### src/rtl/bcd_pkg.sv
// Shared definitions for the BCD-to-binary converter.
//   state_t : sequencer states (IDLE, CONV, DONE)
//   DIG_W   : bits per BCD digit
//   DIG_MAX : largest legal BCD digit value
package bcd_pkg;

    typedef enum logic [1:0] {
        IDLE = 2'd0,
        CONV = 2'd1,
        DONE = 2'd2
    } state_t;

    localparam int unsigned DIG_W   = 4;
    localparam logic [3:0]  DIG_MAX = 4'd9;

endpackage

### src/rtl/bcd_mac10.sv
// Combinational multiply-by-ten-and-add step for the BCD converter.
// Ports:
//   acc           in  W      running binary value
//   digit         in  DIG_W  next BCD digit (MSD first)
//   sum           out W      acc*10 + digit, built from shifts and adds
//   digit_invalid out 1      digit is outside 0..9
module bcd_mac10
    import bcd_pkg::*;
#(
    parameter int W = 18
) (
    input  logic [W-1:0]     acc,
    input  logic [DIG_W-1:0] digit,
    output logic [W-1:0]     sum,
    output logic             digit_invalid
);

    // acc*10 = acc*8 + acc*2; no multiplier is inferred.
    assign sum           = (acc << 3) + (acc << 1) + W'(digit);
    assign digit_invalid = (digit > DIG_MAX);

endmodule

### src/rtl/bcd_to_bin_seq.sv
// Sequential BCD-to-binary converter: one digit per clock, MSD first.
// Ports:
//   clk     in  1        clock, rising edge
//   rst     in  1        synchronous active-high reset
//   start   in  1        request, accepted only when idle
//   bcd_in  in  4*NDIG   packed BCD digits, MSD in top nibble
//   busy    out 1        conversion in progress (CONV or DONE)
//   done    out 1        one-cycle pulse, bin/err valid
//   bin     out BW       binary result, held until the next done
//   err     out 1        last request had a digit above 9
module bcd_to_bin_seq
    import bcd_pkg::*;
#(
    parameter int NDIG = 4,
    parameter int BW   = 14
) (
    input  logic                  clk,
    input  logic                  rst,
    input  logic                  start,
    input  logic [DIG_W*NDIG-1:0] bcd_in,
    output logic                  busy,
    output logic                  done,
    output logic [BW-1:0]         bin,
    output logic                  err
);

    // Four spare bits cover the transient acc*10 growth, so no input,
    // including ones with illegal digits, can overflow.
    localparam int AW  = BW + 4;
    localparam int SRW = DIG_W * NDIG;
    localparam int IW  = $clog2(NDIG + 1);

    state_t           state;
    state_t           state_next;
    logic [SRW-1:0]   sr;
    logic [AW-1:0]    acc;
    logic [AW-1:0]    acc_next;
    logic [IW-1:0]    idx;
    logic             err_flag;
    logic             err_next;
    logic             dig_bad;
    logic             last_dig;
    logic [DIG_W-1:0] digit;

    assign digit    = sr[SRW-1 -: DIG_W];
    assign last_dig = (idx == IW'(NDIG - 1));
    assign err_next = err_flag | dig_bad;

    bcd_mac10 #(.W(AW)) u_mac (
        .acc           (acc),
        .digit         (digit),
        .sum           (acc_next),
        .digit_invalid (dig_bad)
    );

    // State register
    always_ff @(posedge clk) begin
        if (rst) state <= IDLE;
        else     state <= state_next;
    end

    // Next-state logic; start is only looked at in IDLE, so it never queues.
    always_comb begin
        state_next = state;
        case (state)
            IDLE:    if (start) state_next = CONV;
            CONV:    if (last_dig) state_next = DONE;
            DONE:    state_next = IDLE;
            default: state_next = IDLE;
        endcase
    end

    // Outputs decoded from state
    always_comb begin
        busy = (state != IDLE);
        done = (state == DONE);
    end

    // Datapath. bin/err change only on the last CONV edge, so they stay
    // stable across a following request until its own done.
    always_ff @(posedge clk) begin
        if (rst) begin
            sr       <= '0;
            acc      <= '0;
            idx      <= '0;
            err_flag <= 1'b0;
            bin      <= '0;
            err      <= 1'b0;
        end else begin
            case (state)
                IDLE: begin
                    if (start) begin
                        sr       <= bcd_in;
                        acc      <= '0;
                        idx      <= '0;
                        err_flag <= 1'b0;
                    end
                end
                CONV: begin
                    acc      <= acc_next;
                    err_flag <= err_next;
                    sr       <= sr << DIG_W;
                    idx      <= idx + IW'(1);
                    if (last_dig) begin
                        bin <= err_next ? '0 : acc_next[BW-1:0];
                        err <= err_next;
                    end
                end
                default: ;
            endcase
        end
    end

endmodule

### config.mk
export PLATFORM = asap7
export DESIGN_NAME = bcd_to_bin_seq
export DESIGN_NICKNAME = d
export VERILOG_FILES = /design/src/rtl/bcd_pkg.sv /design/src/rtl/bcd_mac10.sv /design/src/rtl/bcd_to_bin_seq.sv
export SDC_FILE = /design/constraint.sdc
export NUM_CORES = 1
export LEC_CHECK = 0
export ABC_CLOCK_PERIOD_IN_PS = 330
export BUFFER_PORTS_ARGS = -buffer_cell BUFx2_ASAP7_75t_R
export CORE_UTILIZATION = 38
export CORNER = BC
export DETAILED_ROUTE_END_ITERATION = 7
export PLACE_DENSITY = 0.67
export SYNTH_ARGS = -nofsm -noshare
export SYNTH_HDL_FRONTEND = slang
export SYNTH_SLANG_ARGS = --single-unit
### constraint.sdc
# times in ps, capacitances in fF
create_clock -name clk -period 330 [get_ports clk]
set_input_delay 0 -clock clk [delete_from_list [all_inputs] [get_ports clk]]
set_output_delay 0 -clock clk [all_outputs]
set_load 5 [all_outputs]
==> flow_summary.ini, run 1 <==
[run_status]
status = finished, final reports clean

[power_and_ir_drop]
p_clk_share_pct = 27.8
finalPower_mw = 0.475
pwr-share-seq_pct = 51.9
netSwitchingPower_mw = 0.141
pwr-share-comb_pct = 20.3
power_density_mw_per_mm2 = 8420
power_leakage_nw = 35.6
power.share.switching_pct = 29.7
power.internal_mw = 0.334
ir_worst_vdd_mv = 3.09

[setup_path]
cp_top_family = adder cells
cp.arrival_ps = 360
cp_slowest_stage_delay_ps = 71
critPathMaxFanout = 5
cp.required_ps = 374
start_kind = register
cp-end-kind = register
cp_num_buf_inv = 0
critPathKind = reg -> reg
worst_path_max_delay_cell = FAx1
crit_path_cell_trace = FAx1 -> FAx1 -> OR3x1 -> OA211x2 -> AO221x1 -> OA211x2 -> XNOR2x1 -> AO32x1

[clocking]
ctsHtreeMaxLevel = 2
cts_resized = 0
clock_sinks = 50
cts_buffers = 5
path_clk_slew_ps = 24
insertion_delay_ps = 45
clockBufferDepth = 2
cts_root_buf = BUFx4
cts_tree = built

[logic_synthesis]
synth_cell_types = 39
synth_top_area_share_pct = 29.7
synth_xor_area_share_pct = 8.94
avgSynthCellArea_um2 = 0.129
synth.area.top_cells = DFFHQNx1 (30%), AOI211x1 (5.3%), AND2x2 (5.0%)
syn_inst = 382
synth_area_um2 = 49.1
synthSimpleGateAreaFrac_pct = 23.2
yosysWarnings = 1
yosysTopAreaCell = DFFHQNx1
syn_nets = 404
synth_seq_cells = 50
synth_comb_area_leader = compound AO/OA/AOI/OAI gates
synth_compound_area_share_pct = 27.3
synthAdderAreaFrac_pct = 2.32
yosysSeqAreaShare_pct = 29.7

[detailed_routing]
vias = 3637
drt-vias-per-instance = 6.88
first_pass_iters = 3
drt-total-wl_um = 946
dr.first_iter.drc_count = 78
ant_nets = 0
drc_errors = 0
wire_per_inst_um = 1.79

[min_path]
hold_class = in -> reg

[timing]
holdWs_ps = 3.91
hold_viol_final = 0
final.setup.tns_ps = 0
post-route-period-util_pct = 95.7
min_period_ps = 316
drv_slew = 0
rsz0062_at_grt = false
slew_headroom_pct = 60.7
fin_skew_ps = 3.21
timing.fmax_ghz = 3.17
setup_violations = 0
worstMarginPinSlew_ps = 126

[floorplanning]
start_util_pct = 39.1
core.rowCount = 41
dieWidth_um = 13.4
design.core.area_um2 = 126
num_io_pins = 36
fp.dieArea_um2 = 179
die_h_um = 13.4

[global_routing]
overflow = 0
grt_max_degree = 38
grt_pass1_wl_mm = 1.59
grt_usage_pct = 6.77
grt_pass1_vias = 3448

[layout]
num_antenna_cells = 0
layout-drive-gt1-share_pct = 43.4
nets = 468
finish.utilization_pct = 44.9
areaGrowthSynthToFinish_pct = 14.9
design_area_um2 = 56.4

[placement]
dp_hpwl_um = 666
port_buffers = 35
place.gp.congestion = 0.545
dpl_cell_area_um2 = 52.6

[flow_run]
cap_violations = 0
worst min-delay path, cell delays in order:
cell and delay [ps]:
BUFx2 10, BUFx2 13, AND2x2 18, OA21x2 16, NOR2x1 6
metal layers:
metal,share of wire [%],wire [µm],global-route usage [%],up-vias
M7,0,0,0,-
M6,0,0,0,0
M5,1.9,18,1.45,0
M4,7.9,75,1.86,21
M3,50,470,14.1,187
M2,40,380,15.4,1991
M1,-,-,-,1438
final cells by class:
class / instances / area, µm²
well taps: 82 / 2.39
fillers: 610 / 69.1
flip-flops and latches: 50 / 14.6
multi-input cells: 264 / 30.3
inverters: 41 / 1.82
repair buffers: 84 / 6.28
clock buffers: 6 / 0.627
clock inverters: 2 / 0.394
synth_stat cells (all sizes together):
cell	count
OA21	13
OA33	1
OR2	8
BUF	27
OR3	19
AND2	28
NOR2	21
AND4	3
AO22	6
AO221	4
AOI22	5
FA	3
OAI22	15
MAJ	4
AOI21	2
OR4	1
XOR2	9
INV	41
OA211	19
NAND3	2
NAND2	24
AOI211	15
OR5	2
AO21	16
AND5	2
DFFHQN	50
XNOR2	18
AO32	5
OAI21	5
AND3	14
kinds of logic after synthesis:
| group | count (synthesis) |
|---|---|
| and+or+nand+nor | 124 |
| xor gates and xnor gates | 27 |
| DFF | 50 |
| AOI/OAI and AO/OA | 106 |
| adders and majority gates | 7 |
| buffers and inverters | 68 |
cells in the final DEF (no fill, tap or decap), types with 3 or more instances in the layout:
cell type  Yosys  layout
XNOR2x1        4       4
AND4x1         3       3
BUFx3          5      11
AND2x2        28      28
NAND2x1       24      24
OR3x1         19      19
AND3x1        14      14
AO221x1        4       4
OAI21x1        5       5
XNOR2x2       14      14
MAJx2          4       4
BUFx4          0       5
NOR2x1        19      19
OA211x2       19      19
OR2x2          7       7
AO32x1         5       5
FAx1           3       3
BUFx2         17      73
AOI211x1      15      15
DFFHQNx1      50      50
AO22x1         5       5
INVx1         39      39
AOI22x1        5       5
OAI22x1       15      15
XOR2x2         9       9
AO21x1        15      15
OA21x2        13      13
through the flow:
stage,cells,setup slack [ps]
2_1_floorplan,382,28.7
3_3_place_gp,483,21.1
6_report,529,14.3
4_1_cts,529,16.1
5_1_grt,529,6.97
3_5_place_dp,483,12.4
flip-flops by register name (all words and copies together) (netlist names):
name	cells
acc	13
err_flag	1
idx	3
bin	14
state	2
sr	16
err	1
power by group through the flow:
stage	sequential, mW	combinational [mW]	clock [mW]
floorplan	0.254	0.0762	0
CTS	0.246	0.0965	0.133
detailed placement	0.256	0.0862	0
finish	0.246	0.0964	0.132
global route	0.247	0.101	0.140
global placement	0.255	0.0858	0
repair_timing:
item                      in CTS  in global routing
hold endpoints to repair      20                  0
hold buffers                  38                  0
setup buffers                  0                  0
worst paths after layout:
kind	cells past startpoint	to	slack, ps	from
max	8	acc[10]	14	acc[0]
min	5	err_flag	4	start
max reg2reg	8	acc[10]	14	acc[0]
min reg2reg	1	idx[2]	36	idx[2]
Note: power is estimated with default switching activity, not from simulation.
==> inputs of run 2 (changes only) <==
--- a/config.mk
+++ b/config.mk
@@ -10,7 +10,7 @@
 export CORE_UTILIZATION = 38
 export CORNER = BC
 export DETAILED_ROUTE_END_ITERATION = 7
-export PLACE_DENSITY = 0.67
+export PLACE_DENSITY = 0.61
 export SYNTH_ARGS = -nofsm -noshare
 export SYNTH_HDL_FRONTEND = slang
 export SYNTH_SLANG_ARGS = --single-unit
==> flow_summary.ini, run 2 (synthesis results as in run 1) <==
[timing]
rsz0062_at_grt = false
min_period_ps = 316
fin_skew_ps = 2.93
post-route-period-util_pct = 95.7
slew_headroom_pct = 57.1
timing.fmax_ghz = 3.17
hold_viol_final = 0
worstMarginPinSlew_ps = 137
drv_slew = 0
final.setup.tns_ps = 0
setup_violations = 0

[detailed_routing]
drc_errors = 0
wire_per_inst_um = 1.84
dr.first_iter.drc_count = 110
ant_nets = 0
vias = 3652
drt-total-wl_um = 969
first_pass_iters = 4
drt-vias-per-instance = 6.92

[setup_path]
cp.arrival_ps = 351
critPathMaxFanout = 5
cp-end-kind = register
start_kind = register
critPathKind = reg -> reg
cp.required_ps = 365

[floorplanning]
start_util_pct = 39.1
die_h_um = 13.4
design.core.area_um2 = 126
num_io_pins = 36
fp.dieArea_um2 = 179
dieWidth_um = 13.4
core.rowCount = 41

[global_routing]
grt_max_degree = 33
grt_pass1_vias = 3456
overflow = 0
grt_pass1_wl_mm = 1.61
grt_usage_pct = 6.88

[layout]
layout_common_cells = BUFx2 (73), DFFHQNx1 (50), INVx1 (39), AND2x2 (28), NAND2x1 (24)
regMostFlops = sr
top_regs = sr (16), bin (14), acc (13)
layout_commonest_cell = BUFx2
layout-drive-gt1-share_pct = 43.3
largest_register_ffs = 16
areaGrowthSynthToFinish_pct = 14.3
nets = 468
num_antenna_cells = 0

[min_path]
hold_class = in -> reg

[clocking]
ctsHtreeMaxLevel = 2
clockBufferDepth = 2
path_clk_slew_ps = 21
cts_buffers = 5
cts_tree = built
cts_root_buf = BUFx4
cts_resized = 0
cts_setup_buffers = 0
clock_sinks = 50
insertion_delay_ps = 44

[flow_run]
cap_violations = 0

[placement]
place.gp.congestion = 0.552
dp_hpwl_um = 675
port_buffers = 35

[run_status]
status = finished, final reports clean

[power_and_ir_drop]
ir_worst_vdd_mv = 2.76
power_leakage_nw = 35.5
power_density_mw_per_mm2 = 8260
finalPower_mw = 0.464
[run 2: final timing paths]
path	startpoint	end	slack (ps)	cells after the start
min	start	err_flag	6	5
min reg2reg	idx[2]	idx[2]	36	1
max	acc[0]	acc[10]	14	8
max reg2reg	acc[0]	acc[10]	14	8
[run 2: worst max-delay path: stages, from the launching register on]
cell      delay, ps
DFFHQNx1         55
FAx1             71
FAx1             41
OR3x1            29
OA211x2          27
AO221x1          23
OA211x2          30
XNOR2x1          11
AO32x1           20
[run 2: metrics by stage]
stage          util, %  std cells  cell area [µm²]  worst slack, ps  hold WS, ps
2_1_floorplan        -        382             49.1             28.7         18.0
3_3_place_gp      41.9        483             52.6             18.7         30.0
3_5_place_dp      41.9        483             52.6             8.66         31.0
4_1_cts           44.7        528             56.1             13.6         4.19
5_1_grt           44.7        528             56.1             2.75         3.94
6_report          44.7        528             56.1             14.3         6.25
[run 2: cell type report]
cell class | count | area, µm²
tap | 82 | 2.39
fill | 612 | 69.4
timing repair buffer | 84 | 6.28
clock inverter | 1 | 0.0729
clock buffer | 6 | 0.627
inverter | 41 | 1.82
multi-input combinational | 264 | 30.3
sequential | 50 | 14.6
[run 2: metal layers]
metal	vias to the layer above	global-route usage, %	wire length [µm]
M1	1437	-	-
M5	0	1.73	22
M4	25	2.24	63
M3	162	13.3	469
M2	2028	16.4	412
M7	-	0	0
M6	0	0	0
[run 2: what timing repair did]
action,CTS,global route
hold buffers,38,0
endpoints found under the hold margin,20,0
endpoints found under the setup margin,0,0
[run 2: power breakdown]
part	internal [mW]	switching, mW
registers	0.238	0.00888
clock network	0.0456	0.0748
logic	0.0471	0.0494
==> inputs of run 3 (changes only) <==
--- a/config.mk
+++ b/config.mk
@@ -7,10 +7,12 @@
 export LEC_CHECK = 0
 export ABC_CLOCK_PERIOD_IN_PS = 330
 export BUFFER_PORTS_ARGS = -buffer_cell BUFx2_ASAP7_75t_R
+export CELL_PAD_IN_SITES_DETAIL_PLACEMENT = 0
+export CELL_PAD_IN_SITES_GLOBAL_PLACEMENT = 1
 export CORE_UTILIZATION = 38
 export CORNER = BC
 export DETAILED_ROUTE_END_ITERATION = 7
-export PLACE_DENSITY = 0.61
+export PLACE_DENSITY = 0.72
 export SYNTH_ARGS = -nofsm -noshare
 export SYNTH_HDL_FRONTEND = slang
 export SYNTH_SLANG_ARGS = --single-unit
==> flow_summary.ini, run 3 (synthesis results as in run 1) <==
[layout]
layout_commonest_cell = BUFx2
nets = 469
top_regs = sr (16), bin (14), acc (13)
regMostFlops = sr
num_antenna_cells = 0
largest_register_ffs = 16
finish.utilization_pct = 45.2
layout_common_cells = BUFx2 (73), DFFHQNx1 (50), INVx1 (39), AND2x2 (28), NAND2x1 (24)
layout-drive-gt1-share_pct = 43.5
areaGrowthSynthToFinish_pct = 15.6
nFillCells = 634

[setup_path]
worst_path_max_delay_cell = FAx1
timing.rr.end = acc[10]
cp_num_buf_inv = 0
critPathMaxFanout = 5
start_kind = register
cp.arrival_ps = 357
cp_top_family = adder cells
cp-end-kind = register
crit_cells = 8
critPathKind = reg -> reg
reg2reg_depth = 8
crit_path_cell_trace = FAx1 -> FAx1 -> OR3x1 -> OA211x2 -> AO221x1 -> OA211x2 -> XNOR2x1 -> AO32x1
rrSetupSlack_ps = 17
cp.required_ps = 374
timing.rr.start = acc[0]
cp_slowest_stage_delay_ps = 70

[clocking]
cts_resized = 0
cts_tree = built
path_clk_slew_ps = 22
clock_sinks = 50
insertion_delay_ps = 44
cts_root_buf = BUFx4
cts_setup_buffers = 0
ctsHtreeMaxLevel = 2
clockBufferDepth = 2
cts_buffers = 5

[power_and_ir_drop]
ir_worst_vdd_mv = 4.02
finalPower_mw = 0.523
power_density_mw_per_mm2 = 9220
power_leakage_nw = 36.3

[timing]
slew_headroom_pct = 60.6
setup_violations = 0
rsz0062_at_grt = false
timing.fmax_ghz = 3.20
hold_viol_final = 0
fin_skew_ps = 2.80
worstMarginPinSlew_ps = 126
final.setup.tns_ps = 0
min_period_ps = 313
drv_slew = 0
holdWs_ps = 4.69
post-route-period-util_pct = 94.8

[detailed_routing]
wl_m4_um = 56
dr.first_iter.drc_count = 96
wl_m2_um = 420
wl_m3_um = 450
drc_errors = 0
drt-vias-per-instance = 6.72
ant_nets = 0
first_pass_iters = 4
vias = 3561
drt-total-wl_um = 953
wire_per_inst_um = 1.80

[floorplanning]
dieWidth_um = 13.4
start_util_pct = 39.1
design.core.area_um2 = 126
core.rowCount = 41
die_h_um = 13.4
num_io_pins = 36
fp.dieArea_um2 = 179

[global_routing]
overflow = 0
grt_pass1_wl_mm = 1.58
grt_max_degree = 34
grt_usage_pct = 6.71
grt_pass1_vias = 3336

[placement]
place.gp.congestion = 0.542
port_buffers = 35
dp_hpwl_um = 682

[min_path]
worstHoldPathCells = 5
hold_class = in -> reg
hold_path_end = err_flag
hold_start = start

[flow_run]
cap_violations = 0

[run_status]
status = finished, final reports clean
==> run 3: cell count changes in the layout (fill, tap and decap cells not counted), sizes merged <==
cell / previous run / this run
BUF: 90 / 92
==> run 3: what timing repair did <==
action	4_1_cts	5_1_grt
hold buffers	38	0
endpoints found under the setup margin	0	0
endpoints found under the hold margin	20	0
==> run 3: worst reg2reg max path, delay by kind of cell (launching register included) <==
kind / cells / stage delay (ps)
AND/OR/NAND/NOR: 1 / 29
AO/OA/AOI/OAI: 4 / 101
flip-flops: 1 / 54
adder cells (fa/ha/maj): 2 / 112
XOR/XNOR: 1 / 16
==> run 3: worst max path at each step <==
stage	startpoint	end	slack (ps)
after detailed placement	acc[0]	acc[10]	13
after global routing	acc[0]	acc[10]	6
after floorplan	acc[0]	bin[10]	29
after CTS	acc[0]	acc[10]	16
final	acc[0]	acc[10]	17
after global placement	acc[0]	acc[10]	19
==> run 3: stage by stage <==
stage                     instance area (µm²)  setup slack [ps]  std cells
after global placement                   52.7              19.3        484
after CTS                                56.8              16.4        530
after detailed placement                 52.7              12.8        484
after global routing                     56.8              5.80        530
after floorplan                          49.1              28.7        382
final                                    56.8              17.1        530
==> run 3: report_power, final <==
group / leakage, nW / internal, mW / switching, mW
Combinational: 26.9 / 0.0473 / 0.0499
Sequential: 8.17 / 0.238 / 0.00834
Clock: 1.15 / 0.0997 / 0.0803
==> run 3: layout make-up <==
type | instances | area, µm² | share of cell area [%]
Multi-Input combinational cell | 264 | 30.3 | 53.4
Sequential cell | 50 | 14.6 | 25.7
Timing Repair Buffer | 85 | 6.37 | 11.2
Tap cell | 82 | 2.39 | 4.21
Inverter | 41 | 1.82 | 3.21
Clock buffer | 7 | 1.18 | 2.08
Clock inverter | 1 | 0.102 | 0.180
==> run 3: per-layer routing <==
| metal | up-vias | global-route usage, % | part of all wire (%) |
|---|---|---|---|
| M1 | 1440 | - | - |
| M2 | 1955 | 16.5 | 44 |
| M3 | 140 | 12.8 | 47 |
| M4 | 26 | 1.79 | 5.9 |
| M5 | 0 | 1.71 | 2.6 |
| M6 | 0 | 0 | 0 |
| M7 | - | 0 | 0 |
